## src/rtl/ram_pkg.sv

```systemverilog
`default_nettype none
// ============================================================================
//  Module      : ram_pkg
//  Description : Shared sizing constants and word/address types for the
//                modport_ram storage block.
//                  ADDR_W : address width (4)
//                  DATA_W : data word width (8)
//                  DEPTH  : number of words, 2**ADDR_W (16)
//  Revision    : 1.0 - initial release
// ============================================================================
package ram_pkg;

    localparam int ADDR_W = 4;
    localparam int DATA_W = 8;
    localparam int DEPTH  = 2 ** ADDR_W;

    typedef logic [ADDR_W-1:0] addr_t;
    typedef logic [DATA_W-1:0] data_t;

endpackage : ram_pkg
`default_nettype wire

```

## src/rtl/ram_mem_array.sv

```systemverilog
`default_nettype none
// ============================================================================
//  Module      : ram_mem_array
//  Description : DEPTH x DATA_W storage array with asynchronous clear, one
//                synchronous write port and a combinational read of any word.
//  Ports       : clk      - system clock (writes on posedge)
//                rst      - asynchronous active-high clear of every word
//                wr_enb   - write enable
//                wr_addr  - write address
//                wr_data  - write data
//                rd_addr  - combinational read address
//                rd_word  - contents of the addressed word
//  Revision    : 1.0 - initial release
// ============================================================================
module ram_mem_array
    import ram_pkg::*;
(
    input  logic              clk,
    input  logic              rst,
    input  logic              wr_enb,
    input  logic [ADDR_W-1:0] wr_addr,
    input  logic [DATA_W-1:0] wr_data,
    input  logic [ADDR_W-1:0] rd_addr,
    output logic [DATA_W-1:0] rd_word
);

    data_t r_mem [DEPTH];

    // Every word is cleared by reset, so the array lives in flops rather
    // than an inferred block RAM.
    always_ff @(posedge clk or posedge rst) begin
        if (rst) begin
            for (int i = 0; i < DEPTH; i++) begin
                r_mem[i] <= '0;
            end
        end else if (wr_enb) begin
            r_mem[wr_addr] <= wr_data;
        end
    end

    assign rd_word = r_mem[rd_addr];

endmodule : ram_mem_array
`default_nettype wire

```

## src/rtl/modport_ram.sv

```systemverilog
`default_nettype none
// ============================================================================
//  Module      : modport_ram
//  Description : 16 x 8 simple dual-port synchronous RAM, one write port and
//                one registered read port on a single clock. A read and a
//                write to the same address in one cycle return the new data
//                (write-first). rd_data holds when rd_enb is low.
//  Ports       : clk      - system clock
//                rst      - asynchronous active-high reset
//                wr_enb   - write enable
//                wr_addr  - write address
//                wr_data  - write data
//                rd_enb   - read enable
//                rd_addr  - read address
//                rd_data  - registered read data (1-cycle latency)
//  Options     : RAM_ACTIVITY_CHECK_EN - when defined, adds a per-cycle
//                wr/rd activity assertion and a same-address collision cover.
//  Revision    : 1.0 - initial release
// ============================================================================
module modport_ram
    import ram_pkg::*;
(
    input  logic              clk,
    input  logic              rst,
    input  logic              wr_enb,
    input  logic [ADDR_W-1:0] wr_addr,
    input  logic [DATA_W-1:0] wr_data,
    input  logic              rd_enb,
    input  logic [ADDR_W-1:0] rd_addr,
    output logic [DATA_W-1:0] rd_data
);

    data_t w_mem_word;
    data_t w_rd_next;
    logic  w_collision;
    data_t r_rd_data;

    ram_mem_array u_mem (
        .clk     (clk),
        .rst     (rst),
        .wr_enb  (wr_enb),
        .wr_addr (wr_addr),
        .wr_data (wr_data),
        .rd_addr (rd_addr),
        .rd_word (w_mem_word)
    );

    // The array only sees the write at the same edge the read is sampled,
    // so a same-address collision is served straight from wr_data.
    assign w_collision = wr_enb && rd_enb && (wr_addr == rd_addr);
    assign w_rd_next   = w_collision ? wr_data : w_mem_word;

    always_ff @(posedge clk or posedge rst) begin
        if (rst) begin
            r_rd_data <= '0;
        end else if (rd_enb) begin
            r_rd_data <= w_rd_next;
        end
    end

    assign rd_data = r_rd_data;

`ifdef RAM_ACTIVITY_CHECK_EN
    a_activity : assert property (@(posedge clk) disable iff (rst)
                                  (wr_enb || rd_enb))
        $info("wr/rd activity assertion passed");
    else
        $info("wr/rd activity assertion failed");

    c_collision : cover property (@(posedge clk) disable iff (rst)
                                  w_collision);
`endif

endmodule : modport_ram
`default_nettype wire

```

## config.mk

```make
export PLATFORM = ihp-sg13g2
export DESIGN_NAME = modport_ram
export DESIGN_NICKNAME = d
export VERILOG_FILES = /design/src/rtl/ram_pkg.sv /design/src/rtl/ram_mem_array.sv /design/src/rtl/modport_ram.sv
export SDC_FILE = /design/constraint.sdc
export NUM_CORES = 1
export LEC_CHECK = 0
export BUFFER_PORTS_ARGS = -buffer_cell sg13g2_buf_2
export CAP_MARGIN = 10
export CORE_MARGIN = 20
export CORE_UTILIZATION = 40
export CTS_CLUSTER_DIAMETER = 60
export DETAILED_ROUTE_END_ITERATION = 8
export REMOVE_ABC_BUFFERS = 1
export SYNTH_ARGS = -nofsm -noshare
export SYNTH_HDL_FRONTEND = slang
export SYNTH_SLANG_ARGS = --single-unit
export TNS_END_PERCENT = 50
```

## constraint.sdc

```tcl
create_clock -name clk -period 8.65 [get_ports clk]
set_clock_uncertainty 0.15 [all_clocks]
set_input_delay 1.73 -clock clk [delete_from_list [all_inputs] [get_ports clk]]
set_output_delay 1.73 -clock clk [all_outputs]
set_load 0.005 [all_outputs]
```

**Yosys cells after proc, flatten, opt, wreduce, memory -nomap -nowiden**

Cells that the tools add are included.

- Register bits after elaboration: 136
- Bits in latches: 0
- Memory bits (writable): 0
- ROM bits: 0
- Input port bits: 20
- Output and inout port bits: 8
- Word-level logic and storage cells: 33
- Memories kept: 0

- Add/sub/neg operators: 0
- $mul: 0
- Divide/modulo/power cells: 0
- $lt $le $gt $ge: 3
- Eq/ne operators: 1
- Shift operators: 0
- Mux-type cells: 7
- Bitwise gates (word level): 2
- Reductions and logical operators: 3

Operators with widths:

| kind | number |
|---|---|
| 128-bit bitwise mux | 1 |
| 8-bit binary-select mux with 4-bit select | 1 |
| 8-bit demux with 4-bit select | 1 |
| 8-bit 2-to-1 mux | 4 |
| 5-bit >= comparator, second input constant | 2 |
| 4-bit NOT with 5-bit output | 2 |
| 5-bit by 1-bit < comparator with 1-bit output, second input constant | 1 |
| 4-bit == test | 1 |
| 1-bit logical AND | 3 |

**Logic depth before layout (Yosys ltp)**

Gate-level depths: netlist of run 1.

- Depth in word-level cells: 6
- Mapped depth: 7
- Mapped depth without buffers: 4

**By module**

Synthesis of run 1 repeated with hierarchy kept, for this count alone.

- Cells, all modules: 446
- Area, all modules: 11814.5 um^2

By module, submodules not included:

| module | times used | cells an instance | area an instance (um^2) | seq. area each (um^2) |
|---|---|---|---|---|
| ram_mem_array | 1 | 386 | 10922.1 | 6270.6 |
| modport_ram | 1 | 60 | 892.4 | 391.9 |

**Least setup slack after synthesis of run 1**

Ideal clock, no wire load.

- Path kind: input -> register
- Start: input port rd_addr[2]
- End: register r_rd_data[7] (netlist: rd_data[7])
- Setup time: 126 ps
- Arrival time: 2383 ps
- Required time: 8374 ps
- Path slack: 5991 ps
- Stages on the path: 6
- Buffers on the path: 2
- Path through: buf_8 xor2_1 nor3_2 buf_8 a221oi_1 nand3b_1

- Word-level cells in the longest chain between the ends: 5
- Elaborated cells on any way between the ends: 7

Ends and longest elaborated chain:

| item | RTL line | source |
|---|---|---|
| from (decl) | modport_ram.sv:29 | `input logic [ADDR_W-1:0] rd_addr,` |
| 4-bit NOT with 5-bit output (not written as such) | ram_mem_array.sv:41 | `assign rd_word = r_mem[rd_addr];` |
| 8-bit binary-select mux with 4-bit select | ram_mem_array.sv:41 |  |
| 8-bit 2-to-1 mux (not written as such) (2 in a row) | ram_mem_array.sv:41 |  |
| 8-bit 2-to-1 mux (*) | modport_ram.sv:51 | `assign w_rd_next = w_collision ? wr_data : w_mem_word;` |
| to (signal assigned) | modport_ram.sv:57 | `r_rd_data <= w_rd_next;` |
| to (decl) | modport_ram.sv:36 | `data_t r_rd_data;` |

Mark *: on every way between the ends. The rest lies on a longest branch, timed or not. The select of a mux whose other input is x is not followed.
A chain may end at the register's enable or synchronous reset.

**Worst setup path in the final report of run 1**

- Start: input port rd_addr[2]
- End: register r_rd_data[5] (netlist: rd_data[5])

Same word-level chain as after synthesis.

==> results.md, run 1 <==
* Root buffer cell: buf_8
* First-pass DRT Iterations at 5
* Count leader, synth: dfrbpq_1
* Worst reg-to-reg setup slack at 7.56 ns
* Placed Cells at 459
* Routability cong. at 0.472
* Tap Count at 0
* Post-CTS Setup Bufs at 0
* R2R Path End: rd_data[0]
* Diodes inserted at 0
* Mux contribution to synthesized area at 0.305
* Via count at 3826
* Main synth FF type: dfrbpq_1
* Max FO, Critical Path at 8
* Simple-gate portion of the synthesized area at 0.0433
* Yosys top cell area share at 0.574
* Routed len/inst at 40.6 um
* Die area at 44200 um^2
* Cell taking the most area after synthesis: dfrbpq_1
* Seq/Total Area, Yosys at 0.574
* Cts repair resizes at 0
* Max-slew violations at 0
* Total CTS buffers at 49
* LEAKAGE at 1050 nW
* Fmax at 322 MHz
* Number of vias per cell at 7.41
* Initial DRC count at 175
* Final Util at 0.468
* Worst Path Arrival at 3.19 ns
* Crit-path cells: buf_2 -> buf_1 -> buf_1 -> mux4_1 -> a22oi_1 -> a221oi_1 -> nand3b_1
* Fraction of layout cells with a size suffix above 1 at 0.149
* Largest family of logic cells by synthesized area: multiplexers
* Synth top cells by count: 136 x dfrbpq_1, 128 x mux2_1, 32 x mux4_1
* Final hold violation count at 0
* Area grow syn2layout at 14.0%
* Worst Hold Depth at 1
* Vias in the first global route at 4285
* Hold Path Sink: u_mem.r_mem[46]
* Setup crit end kind: flip-flop
* GRT Overall Usage at 0.0638
* First-pass GRT wire length at 31.8 mm
* Largest cells by area after synthesis: dfrbpq_1 57%, mux2_1 20%, mux4_1 11%
* Failing checks: fanout limit
* Num rows at 44
* GRT Residual Overflow at 0
* CP max stage delay at 0.36 ns
* Peak supply drop at 1.49 mV
* Core area at 28300 um^2
* Pwr Density at 155 nW/um^2
* Final setup violation count at 0
* Total power at 2.05 mW
* Relative slew slack at 0.629
* Setup_tns at 0 ns
* Chip Width at 210 um
* Unrepaired setup endpoints after global routing: no
* Final min period at 3.10 ns
* Dpl hpwl at 15.1 mm
* Compound-Gate Fraction of Synth Area at 0.0250
* Fin crit share at 0.358
* Clock slew at reported path FFs at 0.02 ns
* CTS Sinks at 136
* # H-tree levels at 5
* Synthesized flop and latch total at 136
* Synth Instances at 430
* Status: complete, but fails checks
* Pins over their fanout limit at 1
* Final cell count without fillers at 516
* Slowest CP cell: buf_1
* Antenna Nets Post-Route at 0
* IO Count at 28
* Antenna violations before repair at 0
* Yosys cell types at 23
* Die extent in y at 210 um
* Mapped Area at 11600 um^2
* Startpoint Class: input port
* Avg Synthesized Cell Area at 27.0 um^2
* DRC at 0
* I/O Buffers at 27
* Worst slew pin tran at 0.931 ns
* Worst Setup Path Type: in2reg
* Crit Reg-Reg Startpoint: u_mem.r_mem[112]
* Worst-skew pair later-pin latency at 0.36 ns
* CTS tree: built
* Synth Warn # at 1
* Initial Utilization at 0.411
* Fin nets at 530
* Top cell by count, worst path: buf_1
* WP data required at 8.74 ns
* Largest net degree at the start of global routing at 17
* Worst R2R Path Depth at 4
* Bufs on Longest Clock Path at 3
* WL final at 20.9 mm
* Hold Crit Class: reg2reg
* # Max-Cap Violations at 0
* CTS Hold Bufs at 0
* Hold path startpoint: u_mem.r_mem[46]
* XOR/XNOR Fraction of Synth Area at 0.00500
## power breakdown
group | total (mW) | internal, mW | switching (mW)
logic | 0.187 | 0.116 | 0.0701
clock network | 0.780 | 0.550 | 0.229
registers | 1.09 | 1.04 | 0.0498
total | 2.05 | 1.70 | 0.349
## layer usage
metal,track usage,wire (um)
Metal5,0,8
Metal4,0.000597,547
Metal3,0.104,9510
Metal2,0.156,10900
## sequential cells by signal, indices dropped and copies added (netlist names)
signal and count:
rd_data 8, u_mem.r_mem 128
## worst max path at each step
stage | start | endpoint | cells after the start
after CTS | rd_addr[2] | rd_data[2] | 7
after floorplan | rst | rd_data[0] | 1
after global routing | rd_addr[2] | rd_data[5] | 7
final | rd_addr[2] | rd_data[5] | 7
after detailed placement | rst | u_mem.r_mem[24] | 8
after global placement | rd_addr[2] | rd_data[5] | 7
## worst max-delay path, delay by kind of cell
family,cells,cell delay (ns)
buffers and inverters,3,0.79
muxes,1,0.31
and+or+nand+nor,1,0.12
AOI/OAI and AO/OA,2,0.24
## per-stage QoR
stage	hold WS [ns]	setup WS, ns	cell area, um^2
floorplan	0.149	4.24	11100
global placement	0.158	5.23	11700
detailed placement	0.160	5.21	11700
CTS	0.167	5.57	13200
global route	0.174	5.49	13200
finish	0.164	5.55	13200
## kinds of logic (layout without fill, tap and decap cells)
logic type             count (synthesis)  count (layout)
AO/OA/AOI/OAI                         24              24
XOR/XNOR                               4               4
buffers and inverters                 52             138
flip-flops                           136             136
multiplexers                         160             160
AND/OR/NAND/NOR                       54              54
## cell type report
class / instances / area [um^2]
multi-input cells: 242 / 4390
flip-flops and latches: 136 / 6660
inverters: 2 / 10.9
fillers: 1501 / 15000
clock buffers: 49 / 1500
clock inverters: 8 / 43.5
repair buffers: 79 / 622
## cells in the final DEF (no fill, tap or decap), types with 2 or more instances in the layout
| cell | n |
|---|---|
| and2_1 | 2 |
| buf_8 | 33 |
| mux2_1 | 128 |
| buf_1 | 52 |
| nand4_1 | 8 |
| a221oi_1 | 8 |
| nor2b_1 | 3 |
| nor3_1 | 4 |
| buf_16 | 16 |
| nand2_1 | 10 |
| nand3b_1 | 9 |
| dfrbpq_1 | 136 |
| a22oi_1 | 16 |
| nand2b_1 | 3 |
| buf_2 | 27 |
| inv_1 | 10 |
| nor2_1 | 13 |
| mux4_1 | 32 |
| xor2_1 | 3 |
Power figures use the tool's default switching activity.
==> run 2: changes to the inputs <==
--- a/config.mk
+++ b/config.mk
@@ -5,6 +5,7 @@
 export SDC_FILE = /design/constraint.sdc
 export NUM_CORES = 1
 export LEC_CHECK = 0
+export ABC_AREA = 1
 export BUFFER_PORTS_ARGS = -buffer_cell sg13g2_buf_2
 export CAP_MARGIN = 10
 export CORE_MARGIN = 20
==> constraint.sdc (replaced) <==
create_clock -name clk -period 2.65 [get_ports clk]
set_clock_uncertainty 0.15 [all_clocks]
set_input_delay 0.53 -clock clk [delete_from_list [all_inputs] [get_ports clk]]
set_output_delay 0.53 -clock clk [all_outputs]
set_load 0.005 [all_outputs]
==> run 2 against run 1 <==
The run still ends with fanout limit unresolved. Core utilization grew 0.26 points. Synthesized area up 11%. Critical path type unchanged. Critical path depth rose by 5. Largest power group unchanged. Sequential cell count is the same. Sequential share of layout area fell by 4.9 points. Die area up 9.0%. Count of clock-buffer cells in the layout stayed put.
==> results.md, run 2 <==
* Final Util at 0.471
* Initial DRC count at 256
* Setup WS post-layout at 0.949 ns
* Peak supply drop at 20.6 mV
* Relative slew slack at 0.842
* Fin nets at 1013
* WL final at 25.5 mm
* Top reg by flops: u_mem.r_mem
* WP data required at 2.75 ns
* DRC at 0
* Setup_tns at 0 ns
* Dpl hpwl at 19.1 mm
* Vias in the first global route at 6107
* Largest net degree at the start of global routing at 17
* Initial Utilization at 0.415
* Pwr Density at 452 nW/um^2
* Final instance area at 14700 um^2
* Placed inst area at 13100 um^2
* GRT Residual Overflow at 0
* Avg Synthesized Cell Area at 14.8 um^2
* Worst slew pin tran at 0.397 ns
* Diodes inserted at 0
* Hold Crit Class: reg2reg
* Routed len/inst at 25.5 um
* Via count at 5960
* Tap Count at 0
* Worst reg-to-reg setup slack at 1.62 ns
* Bufs on Longest Clock Path at 3
* Mapped Area at 12900 um^2
* Count leader, synth: nand2_1
* Die area at 48200 um^2
* Fin crit share at 0.642
* Fraction of layout cells with a size suffix above 1 at 0.123
* Num rows at 46
* Worst R2R Path Depth at 8
* # H-tree levels at 5
* Setup crit start: rd_addr[2]
* R2R Path End: rd_data[3]
* Crit Reg-Reg Startpoint: u_mem.r_mem[43]
* Antenna violations before repair at 0
* Status: complete, but fails checks
* Antenna Nets Post-Route at 0
* Post-CTS Setup Bufs at 0
* Synth Instances at 875
* Max-slew violations at 0
* Pins over their fanout limit at 1
* Worst Path Arrival at 1.80 ns
* First-pass GRT wire length at 39.9 mm
* Most frequent cells in the layout: 228 x nand2_1, 136 x dfrbpq_1, 128 x o21ai_1
* CTS tree: built
* Routability cong. at 0.463
* Worst-skew pair later-pin latency at 0.36 ns
* Total CTS buffers at 49
* Root buffer cell: buf_8
* Die extent in y at 220 um
* First-pass DRT Iterations at 4
* Worst setup path end: rd_data[6]
* Core area at 31100 um^2
* Main synth FF type: dfrbpq_1
* Total power at 6.62 mW
* IO Count at 28
* I/O Buffers at 27
* Cell taking the most area after synthesis: dfrbpq_1
* CTS Sinks at 136
* CTS Hold Bufs at 0
* Max FFs per register at 128
* Yosys cell types at 24
* Synthesized flop and latch total at 136
* Yosys top cell area share at 0.516
* Clock slew at reported path FFs at 0.03 ns
* Setup crit end kind: flip-flop
* Area grow syn2layout at 13.6%
* Final cell count without fillers at 999
* Cts repair resizes at 0
* Hold WS at 0.132 ns
* Number of vias per cell at 5.97
* Final setup violation count at 0
* Fmax at 588 MHz
* GRT Overall Usage at 0.0720
* Largest cells by area after synthesis: dfrbpq_1 52%, nand2_1 13%, o21ai_1 9.0%
* Unrepaired setup endpoints after global routing: no
* LEAKAGE at 1110 nW
* Final min period at 1.70 ns
* Chip Width at 220 um
* Synth top cells by count: 228 x nand2_1, 136 x dfrbpq_1, 128 x o21ai_1
* Pre-CTS WS at 0.603 ns
* Seq/Total Area, Yosys at 0.516
* Placed Cells at 942
* Synth Warn # at 1
* Worst Setup Path Type: in2reg
* # Max-Cap Violations at 0
* Commonest non-fill, non-tap cell in the layout: nand2_1
* Failing checks: fanout limit
* Startpoint Class: input port
* Final hold violation count at 0
* Max FO, Critical Path at 8
[run 2: worst max-delay path, stage by stage]
cell and delay, ns:
buf_2 0.10, buf_1 0.19, buf_1 0.21, buf_1 0.15, buf_1 0.17, a21oi_1 0.10, nand2_1 0.04, nand3_1 0.08
nand3_1 0.05, nand3_1 0.10, nand2_2 0.05, nand2_2 0.04
[run 2: per-layer routing]
metal	up-vias	global-route usage	wire length (um)
Metal1	3131	-	-
Metal2	2726	0.167	12800
Metal3	100	0.123	11900
Metal4	3	0.00238	771
Metal5	-	0	48
[run 2: worst min path at each step]
stage / start / endpoint / slack [ns] / depth (start not counted)
2_1_floorplan: u_mem.r_mem[100] / u_mem.r_mem[100] / 0.12 / 2
3_3_place_gp: u_mem.r_mem[124] / u_mem.r_mem[124] / 0.13 / 2
3_5_place_dp: u_mem.r_mem[124] / u_mem.r_mem[124] / 0.13 / 2
4_1_cts: u_mem.r_mem[124] / u_mem.r_mem[124] / 0.14 / 2
5_1_grt: u_mem.r_mem[101] / u_mem.r_mem[101] / 0.14 / 2
6_report: u_mem.r_mem[101] / u_mem.r_mem[101] / 0.13 / 2
[run 2: logic make-up after synthesis]
family                    synth area share
DFF                                  0.516
AOI/OAI and AO/OA                    0.110
buffers and inverters                0.104
xor gates and xnor gates           0.00225
and+or+nand+nor                      0.268
[run 2: layout make-up]
type	instances	area [um^2]
Timing Repair Buffer	124	953
Sequential cell	136	6660
Fill cell	1866	16500
Clock inverter	8	43.5
Clock buffer	49	1500
Multi-Input combinational cell	579	4910
Inverter	103	591
[run 2: power breakdown]
group	total [mW]	switching (mW)	internal, mW
sequential	3.44	0.118	3.32
clock	2.55	0.754	1.80
combinational	0.635	0.375	0.259
